### config.mk
export PLATFORM = asap7
export DESIGN_NAME = seven_seg_scan_driver_flat
export DESIGN_NICKNAME = d
export VERILOG_FILES = /design/src/rtl/seven_seg_scan_driver_if.sv /design/src/rtl/seven_seg_scan_driver.sv /design/src/flat_wrapper.sv
export SDC_FILE = /design/constraint.sdc
export NUM_CORES = 1
export LEC_CHECK = 0
export ABC_AREA = 1
export ABC_CLOCK_PERIOD_IN_PS = 220
export BUFFER_PORTS_ARGS = -buffer_cell BUFx2_ASAP7_75t_R
export CORE_MARGIN = 1
export CORE_UTILIZATION = 60
export CORNER = BC
export DETAILED_ROUTE_END_ITERATION = 8
export HOLD_SLACK_MARGIN = 8.0
export PLACE_DENSITY = 0.85
export SYNTH_ARGS = -nofsm -noshare
export SYNTH_HDL_FRONTEND = slang
export SYNTH_SLANG_ARGS = --single-unit
### constraint.sdc
# times in ps, capacitances in fF
create_clock -name i_clk -period 220 [get_ports i_clk]
set_clock_uncertainty 10 [all_clocks]
set_input_delay 0 -clock i_clk [delete_from_list [all_inputs] [get_ports i_clk]]
set_output_delay 0 -clock i_clk [all_outputs]
set_load 3 [all_outputs]
### src/rtl/seven_seg_scan_driver_if.sv
// Bundle of the value/control inputs and the display outputs of the
// seven-segment scan driver. The master side loads values and watches BUSY;
// the slave side is the driver itself.
interface seven_seg_scan_driver_if #(
  parameter int WIDTH  = 8,
  parameter int DIGITS = 3
);
  logic [WIDTH-1:0]  i_bin;
  logic              i_load;
  logic              i_err;
  logic              i_lzb;
  logic              o_busy;
  logic [0:6]        o_sev;
  logic [DIGITS-1:0] o_an;

  modport master (
    output i_bin, i_load, i_err, i_lzb,
    input  o_busy, o_sev, o_an
  );

  modport slave (
    input  i_bin, i_load, i_err, i_lzb,
    output o_busy, o_sev, o_an
  );
endinterface

### src/rtl/seven_seg_scan_driver.sv
// Time-multiplexed active-low seven-segment driver. A loaded binary value is
// converted to BCD one bit per clock (shift-and-add-3) and then committed in
// one step to the display register, which is scanned digit by digit onto a
// shared segment bus with leading-zero blanking and dash-on-error.
module seven_seg_scan_driver #(
  parameter int WIDTH       = 8,
  parameter int DIGITS      = 3,
  parameter int REFRESH_DIV = 50000
) (
  input  logic i_clk,
  input  logic i_rst_n,
  seven_seg_scan_driver_if.slave bus
);

  localparam int BCD_W = 4 * DIGITS;
  localparam int CNT_W = $clog2(WIDTH);
  localparam int PRE_W = (REFRESH_DIV > 1) ? $clog2(REFRESH_DIV) : 1;
  localparam int IDX_W = (DIGITS > 1) ? $clog2(DIGITS) : 1;

  // Largest value that fits in DIGITS decimal digits (10^DIGITS - 1).
  function automatic logic [63:0] max_display(input int n);
    logic [63:0] v;
    v = 64'd1;
    for (int k = 0; k < n; k++) begin
      v = v * 64'd10;
    end
    return v - 64'd1;
  endfunction

  localparam logic [63:0] MAX_VAL = max_display(DIGITS);

  // Active-low a..g pattern for a BCD nibble; anything above 9 shows a dash.
  function automatic logic [0:6] seg_encode(input logic [3:0] nib);
    logic [0:6] seg;
    case (nib)
      4'd0:    seg = 7'b0000001;
      4'd1:    seg = 7'b1001111;
      4'd2:    seg = 7'b0010010;
      4'd3:    seg = 7'b0000110;
      4'd4:    seg = 7'b1001100;
      4'd5:    seg = 7'b0100100;
      4'd6:    seg = 7'b0100000;
      4'd7:    seg = 7'b0001111;
      4'd8:    seg = 7'b0000000;
      4'd9:    seg = 7'b0001100;
      default: seg = 7'b1111110;
    endcase
    return seg;
  endfunction

  localparam logic [0:6] SEG_DASH  = 7'b1111110;
  localparam logic [0:6] SEG_BLANK = 7'b1111111;

  typedef enum logic {IDLE = 1'b0, CONV = 1'b1} state_t;

  state_t             r_state;
  logic               r_busy;
  logic [WIDTH-1:0]   r_shift;
  logic [BCD_W-1:0]   r_bcd;
  logic [CNT_W-1:0]   r_cnt;
  logic               r_err;
  logic [BCD_W-1:0]   r_disp;
  logic               r_disp_err;
  logic [PRE_W-1:0]   r_presc;
  logic [IDX_W-1:0]   r_idx;
  logic [0:6]         r_sev;
  logic [DIGITS-1:0]  r_an;

  state_t             w_state_nxt;
  logic               w_capture;
  logic               w_step;
  logic               w_done;
  logic               w_bin_over;
  logic [BCD_W-1:0]   w_bcd_adj;
  logic [BCD_W-1:0]   w_bcd_shift;
  logic [3:0]         w_sel_nib;
  logic               w_upper_nz;
  logic [0:6]         w_sev_nxt;
  logic [DIGITS-1:0]  w_an_nxt;

  assign w_bin_over  = (64'(bus.i_bin) > MAX_VAL);
  assign w_bcd_shift = {w_bcd_adj[BCD_W-2:0], r_shift[WIDTH-1]};

  // Next-state and conversion control; LOAD is only honoured while idle.
  always_comb begin
    w_state_nxt = r_state;
    w_capture   = 1'b0;
    w_step      = 1'b0;
    w_done      = 1'b0;
    case (r_state)
      IDLE: begin
        if (bus.i_load) begin
          w_capture   = 1'b1;
          w_state_nxt = CONV;
        end else begin
          w_state_nxt = IDLE;
        end
      end
      CONV: begin
        w_step = 1'b1;
        if (r_cnt == CNT_W'(WIDTH - 1)) begin
          w_done      = 1'b1;
          w_state_nxt = IDLE;
        end else begin
          w_state_nxt = CONV;
        end
      end
      default: begin
        w_state_nxt = IDLE;
      end
    endcase
  end

  // State register with BUSY registered alongside it.
  always_ff @(posedge i_clk) begin
    if (!i_rst_n) begin
      r_state <= IDLE;
      r_busy  <= 1'b0;
    end else begin
      r_state <= w_state_nxt;
      r_busy  <= (w_state_nxt == CONV);
    end
  end

  // Add-3 correction of every BCD nibble that is 5 or more before the shift.
  always_comb begin
    w_bcd_adj = '0;
    for (int d = 0; d < DIGITS; d++) begin
      w_bcd_adj[4*d +: 4] = (r_bcd[4*d +: 4] >= 4'd5) ? (r_bcd[4*d +: 4] + 4'd3)
                                                      : r_bcd[4*d +: 4];
    end
  end

  // Conversion datapath; the display register only changes on the last step,
  // so a partially converted value is never visible.
  always_ff @(posedge i_clk) begin
    if (!i_rst_n) begin
      r_shift    <= '0;
      r_bcd      <= '0;
      r_cnt      <= '0;
      r_err      <= 1'b0;
      r_disp     <= '0;
      r_disp_err <= 1'b0;
    end else if (w_capture) begin
      r_shift <= bus.i_bin;
      r_bcd   <= '0;
      r_cnt   <= '0;
      r_err   <= bus.i_err | w_bin_over;
    end else if (w_step) begin
      r_shift <= {r_shift[WIDTH-2:0], 1'b0};
      r_bcd   <= w_bcd_shift;
      r_cnt   <= r_cnt + CNT_W'(1);
      if (w_done) begin
        r_disp     <= w_bcd_shift;
        r_disp_err <= r_err;
      end
    end
  end

  // Refresh prescaler and digit index; the index steps once per prescaler wrap.
  always_ff @(posedge i_clk) begin
    if (!i_rst_n) begin
      r_presc <= '0;
      r_idx   <= '0;
    end else if (r_presc == PRE_W'(REFRESH_DIV - 1)) begin
      r_presc <= '0;
      r_idx   <= (r_idx == IDX_W'(DIGITS - 1)) ? '0 : (r_idx + IDX_W'(1));
    end else begin
      r_presc <= r_presc + PRE_W'(1);
    end
  end

  // Pick the selected nibble, detect non-zero digits at or above it, and
  // build the next segment and anode patterns.
  always_comb begin
    w_sel_nib  = 4'd0;
    w_upper_nz = 1'b0;
    w_an_nxt   = '1;
    for (int d = 0; d < DIGITS; d++) begin
      w_sel_nib   = (IDX_W'(d) == r_idx) ? r_disp[4*d +: 4] : w_sel_nib;
      w_upper_nz  = w_upper_nz | ((IDX_W'(d) >= r_idx) && (r_disp[4*d +: 4] != 4'd0));
      w_an_nxt[d] = (IDX_W'(d) != r_idx);
    end
    if (r_disp_err) begin
      w_sev_nxt = SEG_DASH;
    end else if (bus.i_lzb && (r_idx != IDX_W'(0)) && !w_upper_nz) begin
      w_sev_nxt = SEG_BLANK;
    end else begin
      w_sev_nxt = seg_encode(w_sel_nib);
    end
  end

  // Registered display pins; anodes and segments always move together.
  always_ff @(posedge i_clk) begin
    if (!i_rst_n) begin
      r_sev <= SEG_BLANK;
      r_an  <= '1;
    end else begin
      r_sev <= w_sev_nxt;
      r_an  <= w_an_nxt;
    end
  end

  assign bus.o_busy = r_busy;
  assign bus.o_sev  = r_sev;
  assign bus.o_an   = r_an;

endmodule

### src/flat_wrapper.sv
// flat-port wrapper written by rule: the top's interface ports become plain ports
module seven_seg_scan_driver_flat 
#(
  parameter int WIDTH       = 8,
  parameter int DIGITS      = 3,
  parameter int REFRESH_DIV = 50000
)
  (i_clk, i_rst_n, bus_i_bin, bus_i_load, bus_i_err, bus_i_lzb, bus_o_busy, bus_o_sev, bus_o_an);
  seven_seg_scan_driver_if #(.WIDTH(WIDTH), .DIGITS(DIGITS)) bus_i ();
  input  logic i_clk;
  input  logic i_rst_n;
  input wire logic [$bits(bus_i.i_bin)-1:0] bus_i_bin;
  input wire logic [$bits(bus_i.i_load)-1:0] bus_i_load;
  input wire logic [$bits(bus_i.i_err)-1:0] bus_i_err;
  input wire logic [$bits(bus_i.i_lzb)-1:0] bus_i_lzb;
  output wire logic [$bits(bus_i.o_busy)-1:0] bus_o_busy;
  output wire logic [$bits(bus_i.o_sev)-1:0] bus_o_sev;
  output wire logic [$bits(bus_i.o_an)-1:0] bus_o_an;
  assign bus_i.i_bin = bus_i_bin;
  assign bus_i.i_load = bus_i_load;
  assign bus_i.i_err = bus_i_err;
  assign bus_i.i_lzb = bus_i_lzb;
  assign bus_o_busy = bus_i.o_busy;
  assign bus_o_sev = bus_i.o_sev;
  assign bus_o_an = bus_i.o_an;
  seven_seg_scan_driver #(.WIDTH(WIDTH), .DIGITS(DIGITS), .REFRESH_DIV(REFRESH_DIV)) u_core (.i_clk(i_clk), .i_rst_n(i_rst_n), .bus(bus_i));
endmodule
-- Yosys cells after proc, flatten, opt, wreduce, memory -nomap -nowiden
Memories as Yosys holds them, arrays and structs flattened.
Index checks and enable logic that the tools add are counted.
- register bits: 66
- memory bits (read-only): 112
- word-level logic and storage cells: 71
- memories kept: 1
- memories (name ; depth ; width ; read ports ; clocked after memory_dff ; wr ports ; line ; text):
    (no name shown) ; 16 ; 7 ; 1 ; 0 ; 0 ; seven_seg_scan_driver.sv:35 ; case (nib)
- $add $sub $neg: 6
- order comparisons: 6
- eq/ne operators: 7
- multiplexer cells: 18
- bitwise logic cells: 5
- reduce and logical (&&, ||, !) cells: 16
- operators by type and width (kind ; number):
    2-to-1 mux 4 bit ; 5
    adder 16 x 1 -> 16 bit, second input constant ; 1
    == test 16 bit, second input constant ; 1
    2-to-1 mux 8 bit ; 2
    greater-or-equal comparator 4 x 3 -> 1 bit, second input constant ; 3
    nonzero test 4 bit ; 3
    adder 4 x 2 -> 4 bit, second input constant ; 2
    2-to-1 mux 1 bit ; 8
    logical AND 1 bit ; 5
    greater-or-equal comparator 1 x 2 -> 1 bit, first input constant ; 2
    nonzero test 2 bit ; 2
    OR reduction 2 bit ; 2
    adder 3 x 1 -> 3 bit, second input constant ; 1
    adder 3 x 2 -> 3 bit, second input constant ; 1
    == test 3 bit, second input constant ; 1
    2-to-1 mux 3 bit ; 1
    inverter 1 bit ; 3
    AND reduction 3 bit ; 1
    OR reduction 3 bit ; 1
    adder 2 x 1 -> 2 bit, second input constant ; 1
    == test 1 x 2 -> 1 bit, first input constant ; 1
    == test 2 bit, first input constant ; 1
    == test 2 bit, second input constant ; 1
    greater-or-equal comparator 2 bit, first input constant ; 1
    7 further kinds ; 8

-- Logic depth before layout (Yosys ltp)
Gate-level depths: netlist of the first run.
- depth in word-level cells: 8
- gate-level depth with buffers: 10

-- Worst setup path before layout of the first run
Ideal clock, no wire load.
- path kind: reg2reg
- from: reg u_core.r_presc[0]
- to: reg u_core.r_presc[11]
- library setup time: 12.1 ps
- data arrival time: 164.8 ps
- path slack: 33.0 ps
- stages on the path, launching flop included: 8
- cell sequence: DFFHQNx1 -> NOR2x2 -> NAND2x2 -> NOR2x1 -> NAND3x1 -> NOR2x2 -> XOR2x2 -> NOR2x1
- longest elaborated chain between the ends: 2
- elaborated cells on any way between the ends: 3
- those cells by class: 1 x add/sub; 1 x eq/ne; 1 x reduce/logical
- RTL lines (what ; line ; text):
    start: declaration ; seven_seg_scan_driver.sv:64 ; logic [PRE_W-1:0] r_presc;
    start signal: assignment ; seven_seg_scan_driver.sv:169 ; r_presc <= r_presc + PRE_W'(1);
    branches (longest 2 deep; another with adder 16 x 1 -> 16 bit) ; -- ;
Several ways; the timed one is not identified.
A chain may end at the register's enable or synchronous reset.

-- Worst setup path after layout of the first run
- from: reg u_core.r_idx[1]
- to: reg u_core.r_sev (netlist bit u_core.bus.o_sev[6])
- longest elaborated chain between the ends: 8
- elaborated cells on any way between the ends: 21
- those cells by class: 3 x order compare; 2 x eq/ne; 5 x mux; 2 x bitwise; 8 x reduce/logical; 1 x memory
- RTL lines (what ; line ; text):
    start: declaration ; seven_seg_scan_driver.sv:65 ; logic [IDX_W-1:0] r_idx;
    start signal: assignment ; seven_seg_scan_driver.sv:167 ; r_idx <= (r_idx == IDX_W'(DIGITS - 1)) ? '0 : (r_idx + IDX_W'(1));
    branches (longest 6 deep; another with memory (16 x 7 bit)) ; -- ;
    2-to-1 mux 1 bit * ; seven_seg_scan_driver.sv:186 ; end else if (bus.i_lzb && (r_idx != IDX_W'(0)) && !w_upper_nz) begin
    2-to-1 mux 1 bit * ; seven_seg_scan_driver.sv:184 ; if (r_disp_err) begin
    end signal: assignment ; seven_seg_scan_driver.sv:199 ; r_sev <= w_sev_nxt;
    end: declaration ; seven_seg_scan_driver.sv:66 ; logic [0:6] r_sev;
Mark *: on every way between the ends.

==> results.sh, run 1 <==
export IMPL_yosysSeqAreaShare_pct=40.0
export IMPL_intPower_w=0.000661
export IMPL_syn_cell_area_um2=48.2
export IMPL_syn_inst=371
export IMPL_cts_buffer_depth=2
export IMPL_drive_above_1_share_pct=36.1
export IMPL_syn_num_nets=384
export IMPL_hold_path_class="primary input to register"
export IMPL_ant_nets=0
export IMPL_grt_max_degree=14
export IMPL_die_area_um2=120
export IMPL_p_comb_share_pct=12.8
export IMPL_seqPwrFrac_pct=53.4
export IMPL_crit_path_end_kind="register"
export IMPL_cts_sinks=66
export IMPL_slew_headroom_pct=81.6
export IMPL_hold_path_cell_count=6
export IMPL_htree_levels=3
export IMPL_vias=3098
export IMPL_period_share_pct=94.9
export IMPL_power_per_cell_area_nw_per_um2=15900
export IMPL_root_buffer="BUFx2"
export IMPL_die_w_um=11.0
export IMPL_period_minus_slack_ps=209
export IMPL_gp_congestion=0.537
export IMPL_area_growth_pct=15.6
export IMPL_synth_cell_types=33
export IMPL_r2r_cells=10
export IMPL_num_rows=32
export IMPL_initial_utilization_pct=62.6
export IMPL_power_w=0.000886
export IMPL_ys_warn_count=1
export IMPL_cts_tree="done"
export IMPL_syn_area_per_cell_um2=0.130
export IMPL_design_area_um2=55.7
export IMPL_switching_share_pct=25.4
export IMPL_wl_per_cell_um=1.46
export IMPL_grt_pass1_vias=3154
export IMPL_tightest_slew_ps=58.9
export IMPL_design_core_area_um2=77.0
export IMPL_final_util_pct=72.3
export IMPL_cp_max_fo=6
export IMPL_via_per_inst=6.07
export IMPL_grt_util_all_layers_pct=8.34
export IMPL_clk_pin_slew_ps=24
export IMPL_dp_hpwl_um=525
export IMPL_clk_latency_ps=45
export IMPL_place_area_um2=51.2
export IMPL_cts_buffers=9
export IMPL_ir_drop_uv=5340
export IMPL_post_cts_setup_buffers=0
export IMPL_rsz0062_at_grt="no"
export IMPL_die_y_um=11.0
export IMPL_final_hold_viol_count=0
export IMPL_status="finished clean"
export IMPL_synth_seq_cells=66
export IMPL_fin_ws_ps=11.2
export IMPL_dp_slack_ps=17.7
export IMPL_switching_power_w=0.000225
export IMPL_grt_pass1_wl_mm=1.33
export IMPL_cp_start_kind="register"
export IMPL_p_clk_share_pct=33.8
export IMPL_maxCapViolCount=0
export IMPL_tns_ps=0
export IMPL_cp_arrival_ps=236
export IMPL_max_freq_mhz=4790
export IMPL_remaining_drc_errors=0
export IMPL_power_leakage_nw=34.3
export IMPL_totalWireLength_um=747
export IMPL_finalSetupViolations=0
export IMPL_critPathKind="register to register"
export IMPL_critPathRequiredTime_ps=247
export IMPL_slew_violations=0
export IMPL_first_pass_iters=2
export IMPL_grt_remaining_overflow=0
export IMPL_layout_nets=455
export IMPL_drt_iter0_drc=57
export IMPL_port_buffers=23
export IMPL_io_pins=24
export IMPL_num_antenna_cells=0
-- layout by cell type, fill, tap and decap left out, types with 5 or more instances in the layout --
cell type	instances
AND2x2	26
AND3x1	7
AO21x1	19
AO22x1	13
AOI21x1	19
BUFx2	75
BUFx3	6
DFFHQNx1	66
INVx1	67
NAND2x1	20
NAND2x2	6
NAND3x1	8
NOR2x1	33
NOR2x2	5
NOR3x1	5
OA21x2	16
OAI21x1	12
OAI22x1	6
XOR2x2	12
-- registers in the layout, indices dropped and copies added (netlist names), 2 cells and up --
register          count
u_core.r_cnt          3
u_core.r_disp        12
u_core.r_idx          2
u_core.bus.o_an       3
u_core.bus.o_sev      7
u_core.r_shift        8
u_core.r_bcd         12
u_core.r_presc       16
-- power by group through the flow --
stage | clock network, W | logic, W | registers [W]
2_1_floorplan | 0 | 0.0000803 | 0.000490
3_3_place_gp | 0 | 0.0000947 | 0.000491
3_5_place_dp | 0 | 0.0000958 | 0.000491
4_1_cts | 0.000299 | 0.000113 | 0.000473
5_1_grt | 0.000314 | 0.000120 | 0.000474
6_report | 0.000299 | 0.000114 | 0.000473
-- kinds of logic after synthesis --
logic type	share of synthesized area, %
and+or+nand+nor	24.5
AOI/OAI and AO/OA	22.2
buffers and inverters	8.99
DFF	40.0
xor gates and xnor gates	4.33
-- metal layers --
metal	up-vias	wire, µm	GRT usage, %
M1	1326	-	-
M2	1636	293	18.0
M3	123	378	17.7
M4	13	62	2.56
M5	0	13	2.07
M6	0	0	0
M7	-	0	0
-- synthesized netlist by cell type --
cell / count / area [µm²]
AO22x1: 13 / 1.71
XNOR2x2: 1 / 0.160
NAND3x1: 8 / 1.28
NOR3x1: 5 / 0.802
AND2x2: 26 / 2.27
AOI21x1: 19 / 2.22
NOR2x2: 5 / 0.729
BUFx12f: 1 / 0.262
OAI22x1: 6 / 0.875
AND4x1: 1 / 0.102
OR4x1: 2 / 0.204
BUFx2: 8 / 0.583
INVx1: 67 / 2.93
OR2x4: 1 / 0.117
OAI21x1: 12 / 1.40
INVx4: 1 / 0.0875
OA211x2: 3 / 0.350
AOI22x1: 3 / 0.437
INVx2: 3 / 0.175
BUFx6f: 1 / 0.146
NOR2x1: 33 / 2.89
DFFHQNx1: 66 / 19.2
XOR2x2: 12 / 1.92
OR2x2: 1 / 0.0875
AO32x1: 2 / 0.233
NAND2x2: 6 / 0.875
AOI211x1: 1 / 0.175
OR3x1: 1 / 0.0875
AND3x1: 7 / 0.612
NAND2x1: 20 / 1.75
OA21x2: 16 / 1.63
AO21x1: 19 / 1.66
INVx8: 1 / 0.146
-- critical path, cell delays in order (launching register included) --
cell and delay (ps):
DFFHQNx1 37, BUFx3 24, INVx8 10, NAND2x1 14
NOR2x1 17, NOR2x1 15, NAND2x2 16, AO21x1 19
INVx1 13, OAI21x1 11, BUFx2 14
-- through the flow --
step           hold WS [ps]  std cells
6_report               12.5        510
5_1_grt                11.0        510
4_1_cts                11.3        510
3_5_place_dp           13.0        454
3_3_place_gp           12.5        454
2_1_floorplan         -12.0        371
-- cell type report --
cell class / instances / area (µm²)
Fill cell: 377 / 21.3
Inverter: 72 / 3.34
Clock buffer: 14 / 1.39
Clock inverter: 1 / 0.0729
Timing Repair Buffer: 70 / 5.19
Sequential cell: 66 / 19.2
Tap cell: 64 / 1.87
Multi-Input combinational cell: 223 / 24.6
-- worst paths after layout --
check               startpoint             endpoint  slack (ps)
max            u_core.r_idx[1]  u_core.bus.o_sev[6]          11
min                  bus_i_err         u_core.r_err          12
max reg2reg    u_core.r_idx[1]  u_core.bus.o_sev[6]          11
min reg2reg  u_core.r_disp_err    u_core.r_disp_err          27
-- repair_timing --
| item | in CTS | in global routing |
|---|---|---|
| endpoints found under the hold margin | 32 | 0 |
| hold buffers | 41 | 0 |
| resized for setup | 0 | 0 |
Power figures use the tool's default switching activity.
==> run 2, diff against run 1 <==
Settings changed: ABC_AREA 1 to not set, RECOVER_POWER set to 100.
==> results.sh, run 2 <==
export IMPL_root_buffer="BUFx2"
export IMPL_drt_iter0_drc=83
export IMPL_cp_start_kind="register"
export IMPL_grt_pass1_wl_mm=1.46
export IMPL_port_buffers=23
export IMPL_fillerInstances=351
export IMPL_largest_register_ffs=16
export IMPL_die_area_um2=119
export IMPL_status="finished clean"
export IMPL_syn_area_per_cell_um2=0.133
export IMPL_ant_nets=0
export IMPL_totalWireLength_um=894
export IMPL_max_freq_mhz=4650
export IMPL_die_y_um=10.9
export IMPL_fin_cells=513
export IMPL_ys_warn_count=1
export IMPL_dp_cells=440
export IMPL_yosysMostFrequentCell="DFFHQNx1"
export IMPL_synth_seq_cells=66
export IMPL_initial_utilization_pct=62.2
export IMPL_dp_hpwl_um=521
export IMPL_crit_start="u_core.r_presc[1]"
export IMPL_syn_cell_area_um2=47.6
export IMPL_cts_sinks=66
export IMPL_crit_path_end_kind="register"
export IMPL_slew_headroom_pct=72.4
export IMPL_synth_top_area_share_pct=40.4
export IMPL_period_minus_slack_ps=215
export IMPL_design_core_area_um2=76.5
export IMPL_io_pins=24
export IMPL_cts_buffer_depth=2
export IMPL_r2r_cells=6
export IMPL_reg_top3="u_core.r_presc x16, u_core.r_bcd x12, u_core.r_disp x12"
export IMPL_layout_common_cells="BUFx2, DFFHQNx1, NAND2x1, OA211x2, INVx1"
export IMPL_final_common_cell="BUFx2"
export IMPL_tightest_slew_ps=88.3
export IMPL_area_growth_pct=19.0
export IMPL_synth_async_reset_ratio_pct=0
export IMPL_rsz0062_at_grt="no"
export IMPL_remaining_drc_errors=0
export IMPL_grt_util_all_layers_pct=9.40
export IMPL_yosysSeqAreaShare_pct=40.4
export IMPL_first_pass_iters=3
export IMPL_reg2reg_to="u_core.r_idx[0]"
export IMPL_tns_ps=0
export IMPL_power_leakage_nw=37.0
export IMPL_final_util_pct=74.0
export IMPL_crit_end="u_core.r_idx[0]"
export IMPL_syn_num_nets=372
export IMPL_r2r_start="u_core.r_presc[1]"
export IMPL_die_w_um=10.9
export IMPL_regMostFlops="u_core.r_presc"
export IMPL_r2r_setup_slack_ps=5
export IMPL_hold_path_class="primary input to register"
export IMPL_grt_pass1_vias=3169
export IMPL_cp_max_fo=14
export IMPL_final_hold_viol_count=0
export IMPL_wl_per_cell_um=1.74
export IMPL_num_antenna_cells=0
export IMPL_clk_latency_ps=48
export IMPL_cp_arrival_ps=252
export IMPL_grt_remaining_overflow=0
export IMPL_layout_nets=457
export IMPL_synth_common_cells="DFFHQNx1, NAND2x1, OA211x2"
export IMPL_via_per_inst=6.84
export IMPL_yosys_top_cells_area="DFFHQNx1, NAND2x1, OA211x2"
export IMPL_ir_drop_uv=3860
export IMPL_cts_buffers=9
export IMPL_grt_max_degree=29
export IMPL_synth_cell_types=33
export IMPL_slew_violations=0
export IMPL_finalSetupViolations=0
export IMPL_synth_ff_type="DFFHQNx1"
export IMPL_vias=3510
export IMPL_power_per_cell_area_nw_per_um2=15400
export IMPL_clk_pin_slew_ps=30
export IMPL_critPathRequiredTime_ps=257
export IMPL_critPathKind="register to register"
export IMPL_gp_congestion=0.525
export IMPL_drive_above_1_share_pct=43.2
export IMPL_cts_tree="done"
export IMPL_synth_top_area_cell="DFFHQNx1"
export IMPL_htree_levels=3
export IMPL_maxCapViolCount=0
export IMPL_syn_inst=359
export IMPL_period_share_pct=97.8
export IMPL_num_rows=32
## run 2: worst min path at each step
stage	start	endpoint	slack [ps]	cells after the start
2_1_floorplan	bus_i_err	u_core.r_err	1	1
3_3_place_gp	bus_i_err	u_core.r_err	13	2
3_5_place_dp	bus_i_err	u_core.r_err	14	2
4_1_cts	bus_i_load	u_core.r_state	8	4
5_1_grt	bus_i_load	u_core.r_state	9	4
6_report	bus_i_load	u_core.r_state	9	4
## run 2: kinds of logic (layout without fill, tap and decap cells)
family	after synthesis	after routing	share of synthesized area, %
AOI/OAI and AO/OA	93	93	23.8
buffers and inverters	49	139	6.03
and+or+nand+nor	146	146	28.1
xor gates and xnor gates	5	5	1.68
DFF	66	66	40.4
## run 2: report_power, final
group | leakage, nW | switching, W | total, W | internal [W]
Sequential | 10.6 | 0.0000112 | 0.000473 | 0.000462
Combinational | 25.4 | 0.0000501 | 0.000108 | 0.0000577
Clock | 0.985 | 0.000186 | 0.000293 | 0.000107
## run 2: final cells by class
cell class,count,area (µm²),share of cell area (%)
clock buffers,11,0.962,1.70
clock inverters,5,0.642,1.13
inverters,28,1.25,2.21
multi-input cells,244,25.5,45.0
flip-flops and latches,66,19.2,34.0
well taps,64,1.87,3.29
repair buffers,95,7.19,12.7
## run 2: repair_timing
item | 4_1_cts | 5_1_grt
resized for setup | 0 | 1
hold buffers | 55 | 1
setup buffers | 0 | 1
endpoints found under the setup margin | 0 | 3
endpoints found under the hold margin | 55 | 1
## run 2: per-layer routing
metal | vias up | wire length [µm] | global-route usage, %
M7 | - | 0 | 0
M6 | 0 | 0 | 0
M2 | 1881 | 331 | 19.8
M3 | 191 | 477 | 20.3
M1 | 1413 | - | -
M5 | 0 | 23 | 3.13
M4 | 25 | 61 | 2.14
## run 2: critical path: stages (launching register included)
cell and delay (ps):
DFFHQNx1 46, BUFx3 18, OR3x1 26, OR2x2 22, OR5x2 47, AND2x4 25
OA21x2 19
## run 2: per-stage QoR
step	worst slack, ps	cell area (µm²)	power [W]	hold slack (ps)
2_1_floorplan	0.140	47.6	0.000554	1.08
4_1_cts	5.97	56.5	0.000864	8.04
3_5_place_dp	5.85	50.9	0.000567	13.5
6_report	4.83	56.6	0.000874	9.26
3_3_place_gp	9.50	50.9	0.000566	13.2
5_1_grt	1.16	56.6	0.000893	8.78
